[src/rtl/alu_8bit_ctrl_if.sv]
// Command, response and ALU-drive signals of the 8-bit ALU sequencer.
// The slave modport is the sequencer's view; the master modport is the environment's view.
interface alu_8bit_ctrl_if;
    logic       cmd_valid;
    logic       cmd_ready;
    logic [3:0] cmd_op;
    logic [7:0] cmd_a;
    logic [7:0] cmd_b;

    logic [7:0] alu_a;
    logic [7:0] alu_b;
    logic [2:0] alu_oper;
    logic [7:0] alu_sum;

    logic        rsp_valid;
    logic        rsp_ready;
    logic [15:0] rsp_data;
    logic        rsp_carry;
    logic        rsp_zero;
    logic        rsp_err;

    modport slave (
        input  cmd_valid, cmd_op, cmd_a, cmd_b, alu_sum, rsp_ready,
        output cmd_ready, alu_a, alu_b, alu_oper,
               rsp_valid, rsp_data, rsp_carry, rsp_zero, rsp_err
    );

    modport master (
        output cmd_valid, cmd_op, cmd_a, cmd_b, alu_sum, rsp_ready,
        input  cmd_ready, alu_a, alu_b, alu_oper,
               rsp_valid, rsp_data, rsp_carry, rsp_zero, rsp_err
    );
endinterface

[src/rtl/alu_8bit_ctrl.sv]
// Sequencer in front of an external 8-bit combinational ALU: single ALU ops,
// an 8x8->16 shift-add multiply through the ALU add path, and a held response.
module alu_8bit_ctrl (
    input  logic            clk,
    input  logic            rst,
    alu_8bit_ctrl_if.slave  bus
);

    typedef enum logic [1:0] {IDLE, EXEC, MUL, RESP} state_e;

    state_e      state_q, state_d;
    logic [7:0]  alu_a_q, alu_a_d;
    logic [7:0]  alu_b_q, alu_b_d;
    logic [2:0]  alu_oper_q, alu_oper_d;
    logic [7:0]  m_q, m_d;
    logic [15:0] p_q, p_d;
    logic [2:0]  count_q, count_d;
    logic [15:0] rsp_data_q, rsp_data_d;
    logic        rsp_carry_q, rsp_carry_d;
    logic        rsp_zero_q, rsp_zero_d;
    logic        rsp_err_q, rsp_err_d;

    logic [7:0]  alu_a_drv;
    logic [7:0]  alu_b_drv;
    logic [2:0]  alu_oper_drv;
    logic        mul_c;
    logic [15:0] p_next;

    // During MUL the ALU sees the live partial product; the registers capture it
    // every iteration so the outputs hold the last driven value after MUL ends.
    assign alu_a_drv    = (state_q == MUL) ? p_q[15:8] : alu_a_q;
    assign alu_b_drv    = (state_q == MUL) ? (p_q[0] ? m_q : 8'h00) : alu_b_q;
    assign alu_oper_drv = (state_q == MUL) ? 3'b000 : alu_oper_q;

    assign mul_c  = (bus.alu_sum < alu_a_drv);
    // The always-zero top bit of the 17-bit P is dropped; {c, sum, P[7:1]} is its lower 16 bits.
    assign p_next = {mul_c, bus.alu_sum, p_q[7:1]};

    // NOTE: every *_d gets its hold value first, so no branch can leave one
    // unassigned and infer a latch.
    always_comb begin
        state_d     = state_q;
        alu_a_d     = alu_a_q;
        alu_b_d     = alu_b_q;
        alu_oper_d  = alu_oper_q;
        m_d         = m_q;
        p_d         = p_q;
        count_d     = count_q;
        rsp_data_d  = rsp_data_q;
        rsp_carry_d = rsp_carry_q;
        rsp_zero_d  = rsp_zero_q;
        rsp_err_d   = rsp_err_q;

        case (state_q)
            IDLE: begin
                if (bus.cmd_valid) begin
                    if (!bus.cmd_op[3]) begin
                        alu_a_d    = bus.cmd_a;
                        alu_b_d    = bus.cmd_b;
                        alu_oper_d = bus.cmd_op[2:0];
                        state_d    = EXEC;
                    end else if (bus.cmd_op[2:0] == 3'b000) begin
                        m_d     = bus.cmd_a;
                        p_d     = {8'h00, bus.cmd_b};
                        count_d = 3'd0;
                        state_d = MUL;
                    end else begin
                        rsp_data_d  = 16'h0000;
                        rsp_carry_d = 1'b0;
                        rsp_zero_d  = 1'b0;
                        rsp_err_d   = 1'b1;
                        state_d     = RESP;
                    end
                end
            end

            EXEC: begin
                rsp_data_d = {8'h00, bus.alu_sum};
                rsp_zero_d = (bus.alu_sum == 8'h00);
                rsp_err_d  = 1'b0;
                case (alu_oper_q)
                    3'b000:  rsp_carry_d = (bus.alu_sum < alu_a_q);
                    3'b001:  rsp_carry_d = (alu_a_q < alu_b_q);
                    3'b010:  rsp_carry_d = (alu_b_q < alu_a_q);
                    default: rsp_carry_d = 1'b0;
                endcase
                state_d = RESP;
            end

            MUL: begin
                alu_a_d    = alu_a_drv;
                alu_b_d    = alu_b_drv;
                alu_oper_d = alu_oper_drv;
                p_d        = p_next;
                count_d    = count_q + 3'd1;
                if (count_q == 3'd7) begin
                    rsp_data_d  = p_next;
                    rsp_carry_d = (p_next[15:8] != 8'h00);
                    rsp_zero_d  = (p_next == 16'h0000);
                    rsp_err_d   = 1'b0;
                    state_d     = RESP;
                end
            end

            RESP: begin
                if (bus.rsp_ready) begin
                    state_d = IDLE;
                end
            end

            default: state_d = IDLE;
        endcase
    end

    // NOTE: state registers use non-blocking assignments so every flop samples
    // its pre-edge value regardless of process ordering.
    always_ff @(posedge clk or posedge rst) begin
        if (rst) begin
            state_q     <= IDLE;
            alu_a_q     <= 8'h00;
            alu_b_q     <= 8'h00;
            alu_oper_q  <= 3'b000;
            m_q         <= 8'h00;
            p_q         <= 16'h0000;
            count_q     <= 3'd0;
            rsp_data_q  <= 16'h0000;
            rsp_carry_q <= 1'b0;
            rsp_zero_q  <= 1'b0;
            rsp_err_q   <= 1'b0;
        end else begin
            state_q     <= state_d;
            alu_a_q     <= alu_a_d;
            alu_b_q     <= alu_b_d;
            alu_oper_q  <= alu_oper_d;
            m_q         <= m_d;
            p_q         <= p_d;
            count_q     <= count_d;
            rsp_data_q  <= rsp_data_d;
            rsp_carry_q <= rsp_carry_d;
            rsp_zero_q  <= rsp_zero_d;
            rsp_err_q   <= rsp_err_d;
        end
    end

    assign bus.cmd_ready = (state_q == IDLE);
    assign bus.rsp_valid = (state_q == RESP);
    assign bus.alu_a     = alu_a_drv;
    assign bus.alu_b     = alu_b_drv;
    assign bus.alu_oper  = alu_oper_drv;
    assign bus.rsp_data  = rsp_data_q;
    assign bus.rsp_carry = rsp_carry_q;
    assign bus.rsp_zero  = rsp_zero_q;
    assign bus.rsp_err   = rsp_err_q;

endmodule

[src/flat_wrapper.sv]
// flat-port wrapper written by rule: the top's interface ports become plain ports
module alu_8bit_ctrl_flat 
  (clk, rst, bus_cmd_valid, bus_cmd_op, bus_cmd_a, bus_cmd_b, bus_alu_sum, bus_rsp_ready, bus_cmd_ready, bus_alu_a, bus_alu_b, bus_alu_oper, bus_rsp_valid, bus_rsp_data, bus_rsp_carry, bus_rsp_zero, bus_rsp_err);
  alu_8bit_ctrl_if bus_i ();
  input  logic clk;
  input  logic rst;
  input wire logic [$bits(bus_i.cmd_valid)-1:0] bus_cmd_valid;
  input wire logic [$bits(bus_i.cmd_op)-1:0] bus_cmd_op;
  input wire logic [$bits(bus_i.cmd_a)-1:0] bus_cmd_a;
  input wire logic [$bits(bus_i.cmd_b)-1:0] bus_cmd_b;
  input wire logic [$bits(bus_i.alu_sum)-1:0] bus_alu_sum;
  input wire logic [$bits(bus_i.rsp_ready)-1:0] bus_rsp_ready;
  output wire logic [$bits(bus_i.cmd_ready)-1:0] bus_cmd_ready;
  output wire logic [$bits(bus_i.alu_a)-1:0] bus_alu_a;
  output wire logic [$bits(bus_i.alu_b)-1:0] bus_alu_b;
  output wire logic [$bits(bus_i.alu_oper)-1:0] bus_alu_oper;
  output wire logic [$bits(bus_i.rsp_valid)-1:0] bus_rsp_valid;
  output wire logic [$bits(bus_i.rsp_data)-1:0] bus_rsp_data;
  output wire logic [$bits(bus_i.rsp_carry)-1:0] bus_rsp_carry;
  output wire logic [$bits(bus_i.rsp_zero)-1:0] bus_rsp_zero;
  output wire logic [$bits(bus_i.rsp_err)-1:0] bus_rsp_err;
  assign bus_i.cmd_valid = bus_cmd_valid;
  assign bus_i.cmd_op = bus_cmd_op;
  assign bus_i.cmd_a = bus_cmd_a;
  assign bus_i.cmd_b = bus_cmd_b;
  assign bus_i.alu_sum = bus_alu_sum;
  assign bus_i.rsp_ready = bus_rsp_ready;
  assign bus_cmd_ready = bus_i.cmd_ready;
  assign bus_alu_a = bus_i.alu_a;
  assign bus_alu_b = bus_i.alu_b;
  assign bus_alu_oper = bus_i.alu_oper;
  assign bus_rsp_valid = bus_i.rsp_valid;
  assign bus_rsp_data = bus_i.rsp_data;
  assign bus_rsp_carry = bus_i.rsp_carry;
  assign bus_rsp_zero = bus_i.rsp_zero;
  assign bus_rsp_err = bus_i.rsp_err;
  alu_8bit_ctrl u_core (.clk(clk), .rst(rst), .bus(bus_i));
endmodule
[config.mk]
export PLATFORM = ihp-sg13g2
export DESIGN_NAME = alu_8bit_ctrl_flat
export DESIGN_NICKNAME = d
export VERILOG_FILES = /design/src/rtl/alu_8bit_ctrl_if.sv /design/src/rtl/alu_8bit_ctrl.sv /design/src/flat_wrapper.sv
export SDC_FILE = /design/constraint.sdc
export NUM_CORES = 1
export LEC_CHECK = 0
export BUFFER_PORTS_ARGS = -buffer_cell sg13g2_buf_2
export CORE_MARGIN = 20
export CORE_UTILIZATION = 57
export CTS_CLUSTER_SIZE = 8
export DETAILED_ROUTE_END_ITERATION = 7
export GPL_TIMING_DRIVEN = 0
export PLACE_DENSITY = 0.82
export SLEW_MARGIN = 20
export SYNTH_ARGS = -nofsm -noshare
export SYNTH_HDL_FRONTEND = slang
export SYNTH_SLANG_ARGS = --single-unit
[constraint.sdc]
create_clock -name clk -period 2.3 [get_ports clk]
set_input_delay 0.46 -clock clk [delete_from_list [all_inputs] [get_ports clk]]
set_output_delay 0.46 -clock clk [all_outputs]
set_load 0.02 [all_outputs]
[ihp-sg13g2_excerpts/config.mk]
# From ihp-sg13g2/config.mk (excerpt)
# The design's config.mk overrides what is set with ?=.
export DONT_USE_CELLS += \
sg13g2_lgcp_1 \
sg13g2_sighold \
sg13g2_slgcp_1 \
sg13g2_dfrbp_2
export CORE_MARGIN ?= 17.5
export PLACE_DENSITY ?= 0.65
export MIN_ROUTING_LAYER    ?= Metal2
export MAX_ROUTING_LAYER    ?= Metal5
[ihp-sg13g2_excerpts/tech.lef]
# From ihp-sg13g2/lef/sg13g2_tech.lef (excerpt)
LAYER Metal1
  TYPE ROUTING ;
  DIRECTION HORIZONTAL ;
  PITCH 0.42 ;
  WIDTH 0.16 ;
END Metal1
LAYER Metal2
  TYPE ROUTING ;
  DIRECTION VERTICAL ;
  PITCH 0.48 ;
  WIDTH 0.20 ;
END Metal2
LAYER Metal3
  TYPE ROUTING ;
  DIRECTION HORIZONTAL ;
  PITCH 0.42 ;
  WIDTH 0.20 ;
END Metal3
LAYER Metal4
  TYPE ROUTING ;
  DIRECTION VERTICAL ;
  PITCH 0.48 ;
  WIDTH 0.20 ;
END Metal4
LAYER Metal5
  TYPE ROUTING ;
  DIRECTION HORIZONTAL ;
  PITCH 0.42 ;
  WIDTH 0.20 ;
END Metal5
# From ihp-sg13g2/lef/sg13g2_stdcell.lef (excerpt)
SITE CoreSite
  CLASS CORE ;
  SIZE 0.48 BY 3.78 ;
END CoreSite
[ihp-sg13g2_excerpts/setRC.tcl]
# From ihp-sg13g2/setRC.tcl (excerpt)
# Resistance in kohm and capacitance in pF, per um of wire. Final timing uses extracted values instead.
set_layer_rc -layer Metal2 -resistance 2.53519E-03 -capacitance 1.69121E-04
set_layer_rc -layer Metal3 -resistance 1.54329E-03 -capacitance 1.82832E-04
set_layer_rc -layer Metal4 -resistance 6.31424E-04 -capacitance 1.66454E-04
set_layer_rc -layer Metal5 -resistance 6.84051E-04 -capacitance 8.57431E-05
set_wire_rc -signal -resistance 2.07259E-03 -capacitance 1.73072E-04
set_wire_rc -clock -resistance 2.48603E-03 -capacitance 1.44812E-04
[ihp-sg13g2_excerpts/cells.lib]
/* Parts of the Liberty data used for synthesis and timing (excerpt, values as in the source).
   Cells: for some kinds of gate, the type with the most total area after synthesis of run 1. It
   also covers part of the worst setup path after synthesis of run 1. Delay tables are given for
   some arcs of that path. The other tables are samples, cut to their first index points. Everything
   else is left out. */
/* ihp-sg13g2/lib/sg13g2_stdcell_typ_1p20V_25C.lib */
library (sg13g2_stdcell_typ_1p20V_25C) {
  delay_model : table_lookup;
  capacitive_load_unit (1,pf);
  leakage_power_unit : "1pW";
  time_unit : "1ns";
  voltage_unit : "1V";
  nom_temperature : 25;
  nom_voltage : 1.2;
  operating_conditions (sg13g2_stdcell_typ_1p20V_25C) {
    process : 1;
    temperature : 25;
    voltage : 1.2;
  }
  lu_table_template (TIMING_DELAY_7x7ds1) {
    variable_1 : input_net_transition;
    variable_2 : total_output_net_capacitance;
  }
  power_lut_template (passive_POWER_7x1ds1) {
    variable_1 : input_transition_time;
  }
  cell (sg13g2_dfrbpq_1) {
    area : 48.9888;
    cell_leakage_power : 510.516;
    pin (Q) {
      direction : "output";
      function : "IQ";
    }
    pin (CLK) {
      direction : "input";
      capacitance : 0.00276968;
      internal_power () {
        rise_power (passive_POWER_7x1ds1) {
          index_1 ("0.0186, 0.0966");
          values ( \
            "0.0110468, 0.0106605" \
          );
        }
      }
    }
    pin (D) {
      direction : "input";
      capacitance : 0.00141962;
    }
    pin (RESET_B) {
      direction : "input";
      capacitance : 0.00508666;
    }
    ff (IQ,IQN) {
      clear : "RESET_B'";
      clocked_on : "CLK";
      next_state : "D";
    }
  }
  cell (sg13g2_mux2_2) {
    area : 19.9584;
    pin (X) {
      direction : "output";
      function : "(!S*A0)+(S*A1)";
      timing () {
        related_pin : "A0";
        timing_sense : positive_unate;
        timing_type : combinational;
        cell_rise (TIMING_DELAY_7x7ds1) {
          index_1 ("0.0186, 0.0966, 0.174, 0.3294, 0.6408, 1.263, 2.5074");
          index_2 ("0.001, 0.0468, 0.078, 0.1296, 0.216, 0.36, 0.6");
          values ( \
            "0.0900114, 0.167762, 0.211974, 0.28391, 0.403955, 0.603464, 0.935735", \
            "0.127689, 0.205887, 0.250026, 0.322191, 0.442057, 0.641677, 0.973898", \
            "0.155061, 0.234901, 0.279026, 0.35121, 0.471251, 0.670687, 1.00307", \
            "0.194989, 0.278658, 0.32297, 0.394923, 0.514834, 0.71444, 1.04688", \
            "0.250951, 0.342265, 0.38608, 0.45804, 0.577315, 0.776713, 1.10814", \
            "0.325153, 0.432411, 0.476736, 0.547934, 0.666702, 0.865451, 1.19719", \
            "0.415936, 0.547742, 0.597483, 0.670179, 0.788461, 0.987128, 1.31798" \
          );
        }
      }
    }
    pin (A0) {
      direction : "input";
      capacitance : 0.00277208;
    }
    pin (A1) {
      direction : "input";
      capacitance : 0.00287527;
    }
    pin (S) {
      direction : "input";
      capacitance : 0.00504218;
    }
  }
  cell (sg13g2_nand2_1) {
    area : 7.2576;
    cell_leakage_power : 81.2456;
    pin (Y) {
      direction : "output";
      function : "!(A*B)";
    }
    pin (A) {
      direction : "input";
      capacitance : 0.00288593;
    }
    pin (B) {
      direction : "input";
      capacitance : 0.00297812;
    }
  }
  cell (sg13g2_nand4_1) {
    area : 10.8864;
    pin (Y) {
      direction : "output";
      function : "!(A*B*C*D)";
      timing () {
        related_pin : "B";
        timing_sense : negative_unate;
        timing_type : combinational;
        cell_fall (TIMING_DELAY_7x7ds1) {
          index_1 ("0.0186, 0.0966, 0.174, 0.3294, 0.6408, 1.263, 2.5074");
          index_2 ("0.001, 0.0234, 0.039, 0.0648, 0.108, 0.18, 0.3");
          values ( \
            "0.0712232, 0.249198, 0.371532, 0.573904, 0.912287, 1.4768, 2.41725", \
            "0.0971045, 0.281225, 0.404159, 0.607289, 0.945852, 1.51009, 2.45048", \
            "0.115536, 0.311595, 0.435433, 0.638403, 0.97753, 1.54208, 2.48256", \
            "0.142168, 0.366828, 0.495835, 0.701153, 1.0408, 1.60588, 2.54714", \
            "0.179651, 0.458491, 0.602686, 0.821321, 1.16821, 1.73442, 2.67545", \
            "0.235331, 0.597597, 0.774187, 1.02576, 1.4034, 1.98936, 2.93715", \
            "0.322433, 0.80121, 1.02814, 1.34115, 1.78887, 2.44142, 3.4374" \
          );
        }
      }
    }
    pin (A) {
      direction : "input";
      capacitance : 0.00287103;
    }
    pin (B) {
      direction : "input";
      capacitance : 0.00301034;
    }
    pin (C) {
      direction : "input";
      capacitance : 0.00302907;
    }
    pin (D) {
      direction : "input";
      capacitance : 0.00299934;
    }
  }
  cell (sg13g2_o21ai_1) {
    area : 9.072;
    cell_leakage_power : 126.64;
    pin (Y) {
      direction : "output";
      function : "!((A1+A2)*B1)";
    }
    pin (A1) {
      direction : "input";
      capacitance : 0.00337155;
    }
    pin (A2) {
      direction : "input";
      capacitance : 0.0033406;
    }
    pin (B1) {
      direction : "input";
      capacitance : 0.00320963;
    }
  }
  cell (sg13g2_or3_1) {
    area : 12.7008;
    pin (X) {
      direction : "output";
      function : "(A+B+C)";
      timing () {
        related_pin : "A";
        timing_sense : positive_unate;
        timing_type : combinational;
        cell_fall (TIMING_DELAY_7x7ds1) {
          index_1 ("0.0186, 0.0966, 0.174, 0.3294, 0.6408, 1.263, 2.5074");
          index_2 ("0.001, 0.0234, 0.039, 0.0648, 0.108, 0.18, 0.3");
          values ( \
            "0.132965, 0.207909, 0.245782, 0.305111, 0.401713, 0.561634, 0.828192", \
            "0.159973, 0.235072, 0.273302, 0.332383, 0.429097, 0.589222, 0.855583", \
            "0.178827, 0.255109, 0.293378, 0.352727, 0.449475, 0.60967, 0.876495", \
            "0.206622, 0.286128, 0.324857, 0.384753, 0.481679, 0.642128, 0.908467", \
            "0.24427, 0.330144, 0.37013, 0.430836, 0.528326, 0.689079, 0.955634", \
            "0.289258, 0.387902, 0.430569, 0.492616, 0.591322, 0.751431, 1.01868", \
            "0.342983, 0.462711, 0.511699, 0.57969, 0.682165, 0.843963, 1.11106" \
          );
        }
      }
    }
    pin (A) {
      direction : "input";
      capacitance : 0.00259423;
    }
    pin (B) {
      direction : "input";
      capacitance : 0.00252763;
    }
    pin (C) {
      direction : "input";
      capacitance : 0.00240308;
    }
  }
}
# Use of the excerpt's cells after synthesis of run 1
[synth_cell_usage] lib_cell="dfrbpq_1" n=67 total_area_um2=3282.2
[synth_cell_usage] lib_cell="o21ai_1" n=52 total_area_um2=471.7
[synth_cell_usage] lib_cell="nand2_1" n=63 total_area_um2=457.2
[synth_cell_usage] lib_cell="nand4_1" n=6 total_area_um2=65.3
[synth_cell_usage] lib_cell="mux2_2" n=1 total_area_um2=20.0
[synth_cell_usage] lib_cell="or3_1" n=1 total_area_um2=12.7
[synth_cell_usage] lib_cell="types not in the excerpt (22)" n=268 total_area_um2=2637.0
[synth_cell_usage] lib_cell="total" n=458 total_area_um2=6946.2

# Slew, load and delay along the worst setup path after synthesis of run 1
# OpenSTA, ideal clock, no wires.
[synth_launch] path_type="input -> register" input_arrival_ns=0.4600
[synth_arcs] lib_cell="buf_1" pins="A to X" edges="rise to rise" input_transition_ns=0.0000 fanout=9 load_pF=0.0245 cell_delay_ns=0.1102 t_out_ns=0.5702
[synth_arcs] lib_cell="nand2b_1" pins="A_N to Y" edges="rise to rise" input_transition_ns=0.1078 fanout=2 load_pF=0.0059 cell_delay_ns=0.1030 t_out_ns=0.6733
[synth_arcs] lib_cell="mux2_2" pins="A0 to X" edges="rise to rise" input_transition_ns=0.0482 fanout=2 load_pF=0.0062 cell_delay_ns=0.1132 t_out_ns=0.7864
[synth_arcs] lib_cell="nand4_1" pins="B to Y" edges="rise to fall" input_transition_ns=0.0355 fanout=1 load_pF=0.0055 cell_delay_ns=0.1128 t_out_ns=0.8993
[synth_arcs] lib_cell="a21oi_2" pins="B1 to Y" edges="fall to rise" input_transition_ns=0.1006 fanout=2 load_pF=0.0069 cell_delay_ns=0.0859 t_out_ns=0.9852
[synth_arcs] lib_cell="o21ai_1" pins="A1 to Y" edges="rise to fall" input_transition_ns=0.0674 fanout=3 load_pF=0.0088 cell_delay_ns=0.0982 t_out_ns=1.0834
[synth_arcs] lib_cell="or3_1" pins="A to X" edges="fall to fall" input_transition_ns=0.0745 fanout=1 load_pF=0.0059 cell_delay_ns=0.1686 t_out_ns=1.2520
[synth_arcs] lib_cell="a21oi_2" pins="A1 to Y" edges="fall to rise" input_transition_ns=0.0430 fanout=1 load_pF=0.0014 cell_delay_ns=0.0516 t_out_ns=1.3036
[synth_capture] t_arrival_ns=1.3036 required_ns=2.1782 slack_ns=0.8746

==> summary.md, run 1 <==
| Metric | Value |
|---|---|
| CP Class | `flip-flop to output pin` |
| Via-to-Cell Ratio | `6.45` |
| Pleak | `261 nW` |
| Worst-Margin Slew | `0.257 ns` |
| Tapcell count | `0` |
| Placer congestion estimate | `0.509` |
| Mapped Area | `6950 µm²` |
| DRC | `0` |
| Tmin final | `2.19 ns` |
| Sw power | `2.00 mW` |
| Hold Buf Count CTS | `0` |
| Fmax | `456 MHz` |
| Die extent in x | `150 µm` |
| CTS Buf Count | `17` |
| Max_cap viols | `0` |
| Synth-to-Final Area Change | `19.4%` |
| Tot GR Track Use | `0.0975` |
| Core area | `11600 µm²` |
| Cell family with most CP delay | `buffers and inverters` |
| Worst Path Max Fanout | `8` |
| # IOs | `72` |
| Worst Path Buf+Inv | `9` |
| Final hold viol count | `0` |
| Power Density | `698 nW/µm²` |
| First-pass GRT wire length | `24.6 mm` |
| Sequential Power Share | `0.431` |
| Failing checks | `max-fanout violations` |
| Initial Util | `0.597` |
| PostCTS Resize Cnt | `7` |
| Placed Area | `7810 µm²` |
| Synth Register Bits | `67` |
| WL/cell | `27.0 µm` |
| Die area | `22600 µm²` |
| Outcome | `finished, violations left` |
| End-of-flow core utilization | `0.713` |
| Rel. slew slack | `0.897` |
| CTS tree | `built` |
| Worst hold path class | `input port to flip-flop` |
| Remaining Overflow, GRT | `0` |
| Clk sinks | `67` |
| Antenna-violating nets left | `0` |
| Crit share post-route | `0.954` |
| DR iter-0 viols | `265` |
| Pin count of the biggest net entering global routing | `17` |
| Htree depth | `4` |
| Crit-path slowest cell | `dfrbpq_1` |
| Sequential area share after synthesis | `0.473` |
| Worst Path Required | `1.84 ns` |
| Pins over their fanout limit | `1` |
| Vias in the first global route | `3722` |
| Crit. End Element | `output pin` |
| Die Y-Extent | `150 µm` |
| Core Rows | `28` |
| Final Max Slew Viols | `0` |
| Total Power | `5.79 mW` |
| Port Buffers | `65` |
| Mapped Nets | `490` |
| Internal power | `3.79 mW` |
| CP peak stage delay | `0.19 ns` |
| DRT Wirelength | `15.9 mm` |
| Reg area | `3280 µm²` |
| Gate count of the mapped netlist | `458` |
| HPWL Detailed | `12.8 mm` |
| Sw frac | `0.345` |
| Clock skew | `0.00601 ns` |
| Distinct cell type count after synthesis | `28` |
| Nets | `610` |
| Clk pwr share | `0.152` |
| Postcts setup bufs | `0` |
| Clock transition at path regs | `0.04 ns` |
| Peak supply drop | `7680 µV` |
| Crit-path most repeated cell | `buf_2` |
| Clk Latency, worst-skew pair | `0.33 ns` |
| Multi-input logic area | `3120 µm²` |
| Clock tree buffer depth | `2` |
| Unrepaired setup endpoints after global routing | `no` |
| Clk root buf | `buf_4` |
| Antenna violations before repair | `0` |
| Via count | `3800` |
| Detailed Routing Iterations Pass 1 | `5` |
| Critical Path Source Type | `flip-flop` |
| Syn_area_per_cell | `15.2 µm²` |
| Share of cells above drive strength 1 | `0.178` |
| # fillers | `563` |
| ANT cells | `0` |
| Part of the power in combinational logic | `0.417` |
| Critical Path AT | `1.73 ns` |
| Critical path cell sequence | `buf_8 > buf_2 > nor2b_2 > buf_8 > buf_4 > buf_2 > buf_4 > buf_2 > buf_4 > mux2_1 > buf_2` |
| Setup Viol. Count Final | `0` |
| Synth Warn # | `1` |
| Fin area | `8290 µm²` |
## area by class of cell
cell class | count | area share
Timing Repair Buffer | 102 | 0.107
Buffer | 33 | 0.0381
Clock inverter | 13 | 0.00853
Inverter | 42 | 0.0276
Multi-Input combinational cell | 315 | 0.376
Clock buffer | 17 | 0.0473
Sequential cell | 67 | 0.396
## cells in the final DEF, fill, tap and decap left out, types with 11 or more instances in the layout
cell	instances
a22oi_1	31
nor2_1	15
buf_8	20
buf_2	75
and2_1	11
inv_1	55
a21o_1	11
dfrbpq_1	67
buf_1	53
a21oi_1	27
nand2_1	63
mux2_1	22
nand2b_1	24
o21ai_1	52
nor2b_1	12
## through the flow
| step | TNS [ns] | setup slack (ns) | hold slack [ns] | std cells |
|---|---|---|---|---|
| floorplan | 0 | 0.461 | 0.262 | 458 |
| global placement | -1.59 | -0.0434 | 0.270 | 523 |
| detailed placement | 0 | 0.0896 | 0.275 | 560 |
| CTS | 0 | 0.0203 | 0.252 | 589 |
| global route | 0 | 0.000364 | 0.249 | 589 |
| finish | 0 | 0.106 | 0.266 | 589 |
## registers in the layout (all words and copies together) (netlist names)
| register | count |
|---|---|
| u_core.state_q | 2 |
| u_core.p_q | 16 |
| u_core.count_q | 3 |
| u_core.bus.rsp_carry | 1 |
| u_core.alu_oper_q | 3 |
| u_core.bus.rsp_err | 1 |
| u_core.bus.rsp_zero | 1 |
| u_core.alu_a_q | 8 |
| u_core.bus.rsp_data | 16 |
| u_core.m_q | 8 |
| u_core.alu_b_q | 8 |
## cell usage after synthesis, drive strengths merged
cell	n	area share
and3	1	0.0018
buf	34	0.046
nand3	8	0.010
a22oi	31	0.048
a21oi	29	0.039
a21o	11	0.020
nor2	15	0.016
nor2b	13	0.018
o21ai	52	0.068
nand2b	25	0.033
nand4	6	0.0094
and2	12	0.016
xor2	2	0.0042
xnor2	1	0.0021
nor3	9	0.012
nand2	63	0.066
mux2	23	0.060
a221oi	4	0.0084
or3	1	0.0018
inv	42	0.033
nor4	9	0.014
dfrbpq	67	0.47
## metal layers
| metal | track usage | part of all wire | routed length, µm | vias up |
|---|---|---|---|---|
| Metal1 | - | - | - | 1873 |
| Metal2 | 0.245 | 0.49 | 7760 | 1754 |
| Metal4 | 0.00269 | 0.059 | 938 | 6 |
| Metal3 | 0.154 | 0.45 | 7150 | 167 |
| Metal5 | 0 | 0.0023 | 37 | - |
## final timing paths
path / from / end / slack (ns) / depth (start not counted)
worst max-delay path: u_core.state_q[1] / bus_alu_a[0] / 0.11 / 11
worst min register to register: u_core.bus.rsp_data[9] / u_core.bus.rsp_data[9] / 0.28 / 2
max in group asynchronous: rst / u_core.m_q[1] / 1.17 / 5
min in group asynchronous: rst / u_core.state_q[1] / 0.57 / 3
worst min-delay path: bus_rsp_ready / u_core.state_q[0] / 0.27 / 2
worst max register to register: u_core.state_q[1] / u_core.bus.rsp_data[3] / 0.64 / 11
## cell families after synthesis
logic type | after synthesis | synth area share
compound gates | 127 | 0.184
xor+xnor | 3 | 0.00627
buf+inv | 76 | 0.0791
simple gates | 162 | 0.197
mux | 23 | 0.0603
flops | 67 | 0.473
## worst register-to-register path: cells and delay by family (launching register included)
family / cells / stage delay [ns]
DFF: 1 / 0.19
and+or+nand+nor: 3 / 0.41
buffers and inverters: 6 / 0.71
AOI/OAI and AO/OA: 2 / 0.22
## power groups by stage
stage,clock (mW),combinational [mW],sequential [mW]
after global routing,0.934,2.64,2.53
final,0.882,2.41,2.49
after detailed placement,0,2.35,2.50
after global placement,0,2.17,2.49
after CTS,0.887,2.38,2.49
after floorplan,0,1.54,2.49
Note: power is estimated with default switching activity, not from simulation.
==> run 2: changes to the inputs <==
- ABC_AREA: unset -> 1
- CORE_UTILIZATION: 57 -> 56
==> run 2 against run 1 <==
Compared with the run above: fmax increased by 2.6%; hold slack improved by 0.033 ns; count of clock-buffer cells in the layout unchanged; the flow still finishes with violations (max-fanout violations); cell area decreased by 4.5%; final cell count increased by 2.5%; critical path depth unchanged; via count decreased by 0.68%; clock power increased by 1%; combinational power about the same; synthesized cell count increased by 2.8%.
==> summary.md, run 2 <==
| Metric | Value |
|---|---|
| Fmax | `468 MHz` |
| Tapcell count | `0` |
| CTS Buf Count | `17` |
| Port Buffers | `71` |
| Cell family with most CP delay | `buffers and inverters` |
| Worst flop-to-flop path startpoint | `u_core.state_q[0]` |
| Detailed Routing Iterations Pass 1 | `4` |
| Vias in the first global route | `3735` |
| Mapped Area | `6560 µm²` |
| Hold Slack | `0.299 ns` |
| Pleak | `242 nW` |
| Commonest non-fill, non-tap cell in the layout | `nand2_1` |
| End-of-flow core utilization | `0.718` |
| Distinct cell type count after synthesis | `25` |
| Crit. End Element | `output pin` |
| Initial Util | `0.595` |
| Synth Warn # | `1` |
| Synth-to-Final Area Change | `20.8%` |
| HPWL Detailed | `13.0 mm` |
| Max_cap viols | `0` |
| Via count | `3774` |
| Setup Viol. Count Final | `0` |
| Fin area | `7920 µm²` |
| Post-synth top area cell | `dfrbpq_1` |
| Share of cells above drive strength 1 | `0.172` |
| Die extent in x | `148 µm` |
| Worst slack at placement | `0.155 ns` |
| Commonest non-fill, non-tap cells in the layout | `nand2_1 (115), buf_2 (74), inv_1 (72)` |
| Peak supply drop | `10600 µV` |
| Clk Latency, worst-skew pair | `0.34 ns` |
| Hold endpoint | `u_core.m_q[1]` |
| Synth Register Bits | `67` |
| Crit share post-route | `0.930` |
| Worst reg-to-reg setup slack | `0.51 ns` |
| Pin count of the biggest net entering global routing | `17` |
| Placed Cells | `572` |
| Share of the synthesized area in the top cell type | `0.501` |
| DRC | `0` |
| Hold Buf Count CTS | `0` |
| Outcome | `finished, violations left` |
| Hold_sp | `u_core.m_q[1]` |
| Htree depth | `4` |
| Hold depth | `2` |
| Core area | `11000 µm²` |
| Clk root buf | `buf_4` |
| Nets | `625` |
| Worst Path Required | `1.84 ns` |
| Total Power | `5.79 mW` |
| Die Y-Extent | `148 µm` |
| Antenna-violating nets left | `0` |
| Antenna violations before repair | `0` |
| Pins over their fanout limit | `1` |
| Tot GR Track Use | `0.104` |
| Clock transition at path regs | `0.03 ns` |
| Tmin final | `2.14 ns` |
| Placed Area | `7420 µm²` |
| Unrepaired setup endpoints after global routing | `no` |
| DR iter-0 viols | `281` |
| RR Endpoint | `u_core.bus.rsp_data[10]` |
| Final Max Slew Viols | `0` |
| Reg2Reg Depth | `13` |
| # fillers | `542` |
| CP peak stage delay | `0.22 ns` |
| Top area cells in the synthesized netlist | `dfrbpq_1 (50%), nand2_1 (13%), o21ai_1 (8.9%), inv_1 (4.9%), a21oi_1 (4.8%)` |
| Worst Path Max Fanout | `8` |
| Mapped Nets | `503` |
| Placer congestion estimate | `0.520` |
| Clock skew | `0.00479 ns` |
| Core Rows | `27` |
| # IOs | `72` |
| Failing checks | `max-fanout violations` |
| Rel. slew slack | `0.869` |
| Final hold viol count | `0` |
| Die area | `22000 µm²` |
| Critical Path Source Type | `flip-flop` |
| Clk sinks | `67` |
| Most frequent cell after synthesis | `nand2_1` |
| DRT Wirelength | `16.3 mm` |
| Synth top cells by count | `nand2_1 (115), dfrbpq_1 (67), o21ai_1 (64), inv_1 (59), nor2_1 (42)` |
| Sequential area share after synthesis | `0.501` |
| Critical path cell sequence | `inv_4 > nand2_2 > inv_4 > buf_8 > buf_2 > buf_2 > buf_4 > buf_1 > buf_4 > o21ai_1 > buf_2` |
| CP startpoint | `u_core.state_q[0]` |
| Crit-path slowest cell | `dfrbpq_1` |
| Remaining Overflow, GRT | `0` |
| Final setup TNS | `0 ns` |
| Worst hold path class | `flip-flop to flip-flop` |
| ANT cells | `0` |
| Clock tree buffer depth | `2` |
| Worst Path Buf+Inv | `9` |
| Via-to-Cell Ratio | `6.25` |
| WL/cell | `27.0 µm` |
| CP Class | `flip-flop to output pin` |
| Finished Layout Cells | `604` |
| Worst-Margin Slew | `0.329 ns` |
| Syn_area_per_cell | `13.9 µm²` |
| Gate count of the mapped netlist | `471` |
| CTS tree | `built` |
| Power Density | `732 nW/µm²` |
| Fin worst setup slack | `0.162 ns` |
| First-pass GRT wire length | `25.2 mm` |
| Crit-path most repeated cell | `buf_2` |
| Critical Path AT | `1.68 ns` |
| Post-synth top flop | `dfrbpq_1` |
run 2: worst register-to-register path: stages, from the launching register on:
cell      delay, ns
dfrbpq_1       0.23
inv_4          0.06
nand2_2        0.06
inv_4          0.05
buf_8          0.08
buf_2          0.11
o21ai_1        0.07
nand2_1        0.13
nor3_2         0.29
inv_2          0.11
buf_4          0.10
buf_1          0.14
nor3_1         0.14
a21o_1         0.10
run 2: worst max path at each step:
stage                              endpoint  slack, ns  depth (start not counted)
finish                         bus_alu_b[2]       0.16                         11
global route                   bus_alu_b[2]       0.03                         11
CTS                            bus_alu_b[2]       0.04                         10
detailed placement             bus_alu_b[2]       0.16                         10
global placement    u_core.bus.rsp_data[15]      -0.03                          2
floorplan                 u_core.alu_a_q[0]       0.46                          1
run 2: logic make-up after synthesis:
logic type / count (synthesis) / share of synthesized area
AND/OR/NAND/NOR: 194 / 0.229
AO/OA/AOI/OAI: 125 / 0.182
buffers and inverters: 82 / 0.0806
flip-flops: 67 / 0.501
multiplexers: 2 / 0.00554
XOR/XNOR: 1 / 0.00221
run 2: layer usage:
| metal | track usage | up-vias | routed length (µm) |
|---|---|---|---|
| Metal5 | 0 | - | 52 |
| Metal4 | 0.00340 | 6 | 1030 |
| Metal3 | 0.164 | 155 | 7420 |
| Metal2 | 0.262 | 1758 | 7820 |
| Metal1 | - | 1855 | - |
run 2: cell type report:
cell class              count  area [µm²]  area share
clock inverters            13        70.8     0.00894
plain buffers              20         180      0.0227
flip-flops and latches     67        3280       0.415
multi-input cells         322        2750       0.347
clock buffers              17         392      0.0495
repair buffers            103         893       0.113
inverters                  62         350      0.0442
run 2: power breakdown:
group	switching [mW]	total (mW)	internal (mW)
Combinational	1.56	2.39	0.833
Clock	0.352	0.893	0.541
Sequential	0.193	2.51	2.32
Total	2.10	5.79	3.69
run 2: what timing repair did:
action / CTS / global route
gates resized for setup: 3 / 5
setup buffers: 2 / 0
hold endpoints to repair: 0 / 0
pin swaps: 1 / 0
setup endpoints to repair: 8 / 9
gates cloned: 0 / 0
==> run 3: changes to the inputs <==
--- a/config.mk
+++ b/config.mk
@@ -13,5 +13,5 @@
 export DETAILED_ROUTE_END_ITERATION = 7
 export GPL_TIMING_DRIVEN = 0
-export PLACE_DENSITY = 0.82
+export PLACE_DENSITY = 0.83
 export SLEW_MARGIN = 20
 export SYNTH_ARGS = -nofsm -noshare
==> constraint.sdc (replaced) <==
create_clock -name clk -period 2.3 [get_ports clk]
set_input_delay 0.46 -clock clk [delete_from_list [all_inputs] [get_ports clk]]
set_output_delay 0.46 -clock clk [all_outputs]
set_load 0.005 [all_outputs]
==> run 3 against run 2 <==
Compared with the run above: the flow still finishes with violations (max-fanout violations); register-to-register slack improved by 0.03 ns; worst setup slack got worse by 0.023 ns; count of clock-buffer cells in the layout is the same; critical path depth did not move; sequential cell count unchanged; global-route usage is essentially flat; via count increased by 2.1%; combinational power shrank 8%; cell area is 0.21% lower; fmax is 1.1% lower; critical path type unchanged.
==> summary.md, run 3 (synthesized netlist as in run 2, its figures left out) <==
| Metric | Value |
|---|---|
| Outcome | `finished, violations left` |
| Failing checks | `max-fanout violations` |
| First-pass GRT wire length | `25.2 mm` |
| Clk sinks | `67` |
| Final hold viol count | `0` |
| # IOs | `72` |
| DRC | `0` |
| Crit. End Element | `output pin` |
| Placed Area | `7420 µm²` |
| Reg area | `3280 µm²` |
| Pin count of the biggest net entering global routing | `17` |
| WL/cell | `27.3 µm` |
| Clock skew | `0.00427 ns` |
| Initial Util | `0.595` |
| Clock transition at path regs | `0.03 ns` |
| Crit share post-route | `0.940` |
| Synth-to-Final Area Change | `20.5%` |
| Clk Latency, worst-skew pair | `0.34 ns` |
| Critical Path AT | `1.70 ns` |
| Commonest non-fill, non-tap cells in the layout | `nand2_1 (115), buf_2 (75), inv_1 (72)` |
| Max_cap viols | `0` |
| Worst Path Required | `1.84 ns` |
| DR iter-0 viols | `316` |
| Unrepaired setup endpoints after global routing | `no` |
| Hold Slack | `0.295 ns` |
| HPWL Detailed | `13.2 mm` |
| WL Metal2 | `7.95 mm` |
| Metal3 WL post-DR | `7.15 mm` |
| Antenna-violating nets left | `0` |
| Core Rows | `27` |
| Multi-input logic area | `2750 µm²` |
| Port Buffers | `71` |
| ANT cells | `0` |
| Commonest non-fill, non-tap cell in the layout | `nand2_1` |
| Tapcell count | `0` |
| Die area | `22000 µm²` |
| # fillers | `531` |
| Total Power | `5.60 mW` |
| Via-to-Cell Ratio | `6.39` |
| Fmax | `463 MHz` |
| Placed Cells | `573` |
| Remaining Overflow, GRT | `0` |
| Via count | `3855` |
| Final Max Slew Viols | `0` |
| End-of-flow core utilization | `0.717` |
| Tmin final | `2.16 ns` |
| Vias in the first global route | `3717` |
| Top sig layer | `Metal5` |
| Nets | `624` |
| Htree depth | `4` |
| CTS tree | `built` |
| Worst Path Max Fanout | `8` |
| Pins over their fanout limit | `1` |
| Critical Path Source Type | `flip-flop` |
| Power Density | `709 nW/µm²` |
| Peak supply drop | `6410 µV` |
| DRT Wirelength | `16.5 mm` |
| Finished Layout Cells | `603` |
| Detailed Routing Iterations Pass 1 | `4` |
| Placer congestion estimate | `0.526` |
| Clk root buf | `buf_4` |
| Hold Buf Count CTS | `0` |
| Rel. slew slack | `0.835` |
| Worst-Margin Slew | `0.414 ns` |
| Die extent in x | `148 µm` |
| Share of cells above drive strength 1 | `0.171` |
| CTS Buf Count | `17` |
| Antenna violations before repair | `0` |
| Fin area | `7900 µm²` |
| Pleak | `244 nW` |
| Die Y-Extent | `148 µm` |
| Core area | `11000 µm²` |
| Tot GR Track Use | `0.104` |
| Worst hold path class | `flip-flop to flip-flop` |
| Setup Viol. Count Final | `0` |
| Metal4 wire length | `1.26 mm` |
| CP Class | `flip-flop to output pin` |
| Clock tree buffer depth | `2` |
## run 3: final cells by class
class                           instances  area share
Sequential cell                        67       0.416
Multi-Input combinational cell        322       0.347
Timing Repair Buffer                  102       0.111
Clock buffer                           17      0.0496
Inverter                               62      0.0443
Buffer                                 20      0.0227
Clock inverter                         13     0.00896
## run 3: repair_timing
action | CTS | global route
endpoints found under the setup margin | 8 | 9
setup buffers | 0 | 0
resized for setup | 3 | 3
## run 3: worst paths after layout
| kind | from | end | slack, ns | depth (start not counted) |
|---|---|---|---|---|
| setup / recovery | u_core.state_q[0] | bus_alu_b[6] | 0.14 | 11 |
| hold / removal | u_core.m_q[1] | u_core.m_q[1] | 0.29 | 2 |
| setup reg to reg | u_core.state_q[0] | u_core.bus.rsp_data[10] | 0.54 | 13 |
| hold reg to reg | u_core.m_q[1] | u_core.m_q[1] | 0.29 | 2 |
| max in group asynchronous | rst | u_core.count_q[0] | 1.23 | 5 |
| min in group asynchronous | rst | u_core.p_q[4] | 0.68 | 4 |
## run 3: routing by layer
metal | vias to the layer above | track usage
Metal1 | 1850 | -
Metal2 | 1779 | 0.264
Metal3 | 214 | 0.161
Metal4 | 12 | 0.00552
Metal5 | - | 0
## run 3: report_power, final
part	switching (mW)	internal [mW]
sequential	0.192	2.32
clock	0.346	0.541
combinational	1.39	0.817
total	1.93	3.68
## run 3: stage by stage
stage               TNS (ns)  worst slack [ns]
floorplan                  0             0.461
global placement      -0.596           -0.0228
detailed placement         0             0.214
CTS                        0            0.0169
global route               0           0.00548
finish                     0             0.139
## run 3: worst max-delay path, cell delays in order (launching register included)
cell and delay [ns]:
dfrbpq_1 0.21, inv_4 0.05, nand2_2 0.10, inv_4 0.06, buf_8 0.08, buf_2 0.12
buf_2 0.14, buf_2 0.15, buf_1 0.14, buf_4 0.15, o21ai_1 0.08, buf_2 0.09
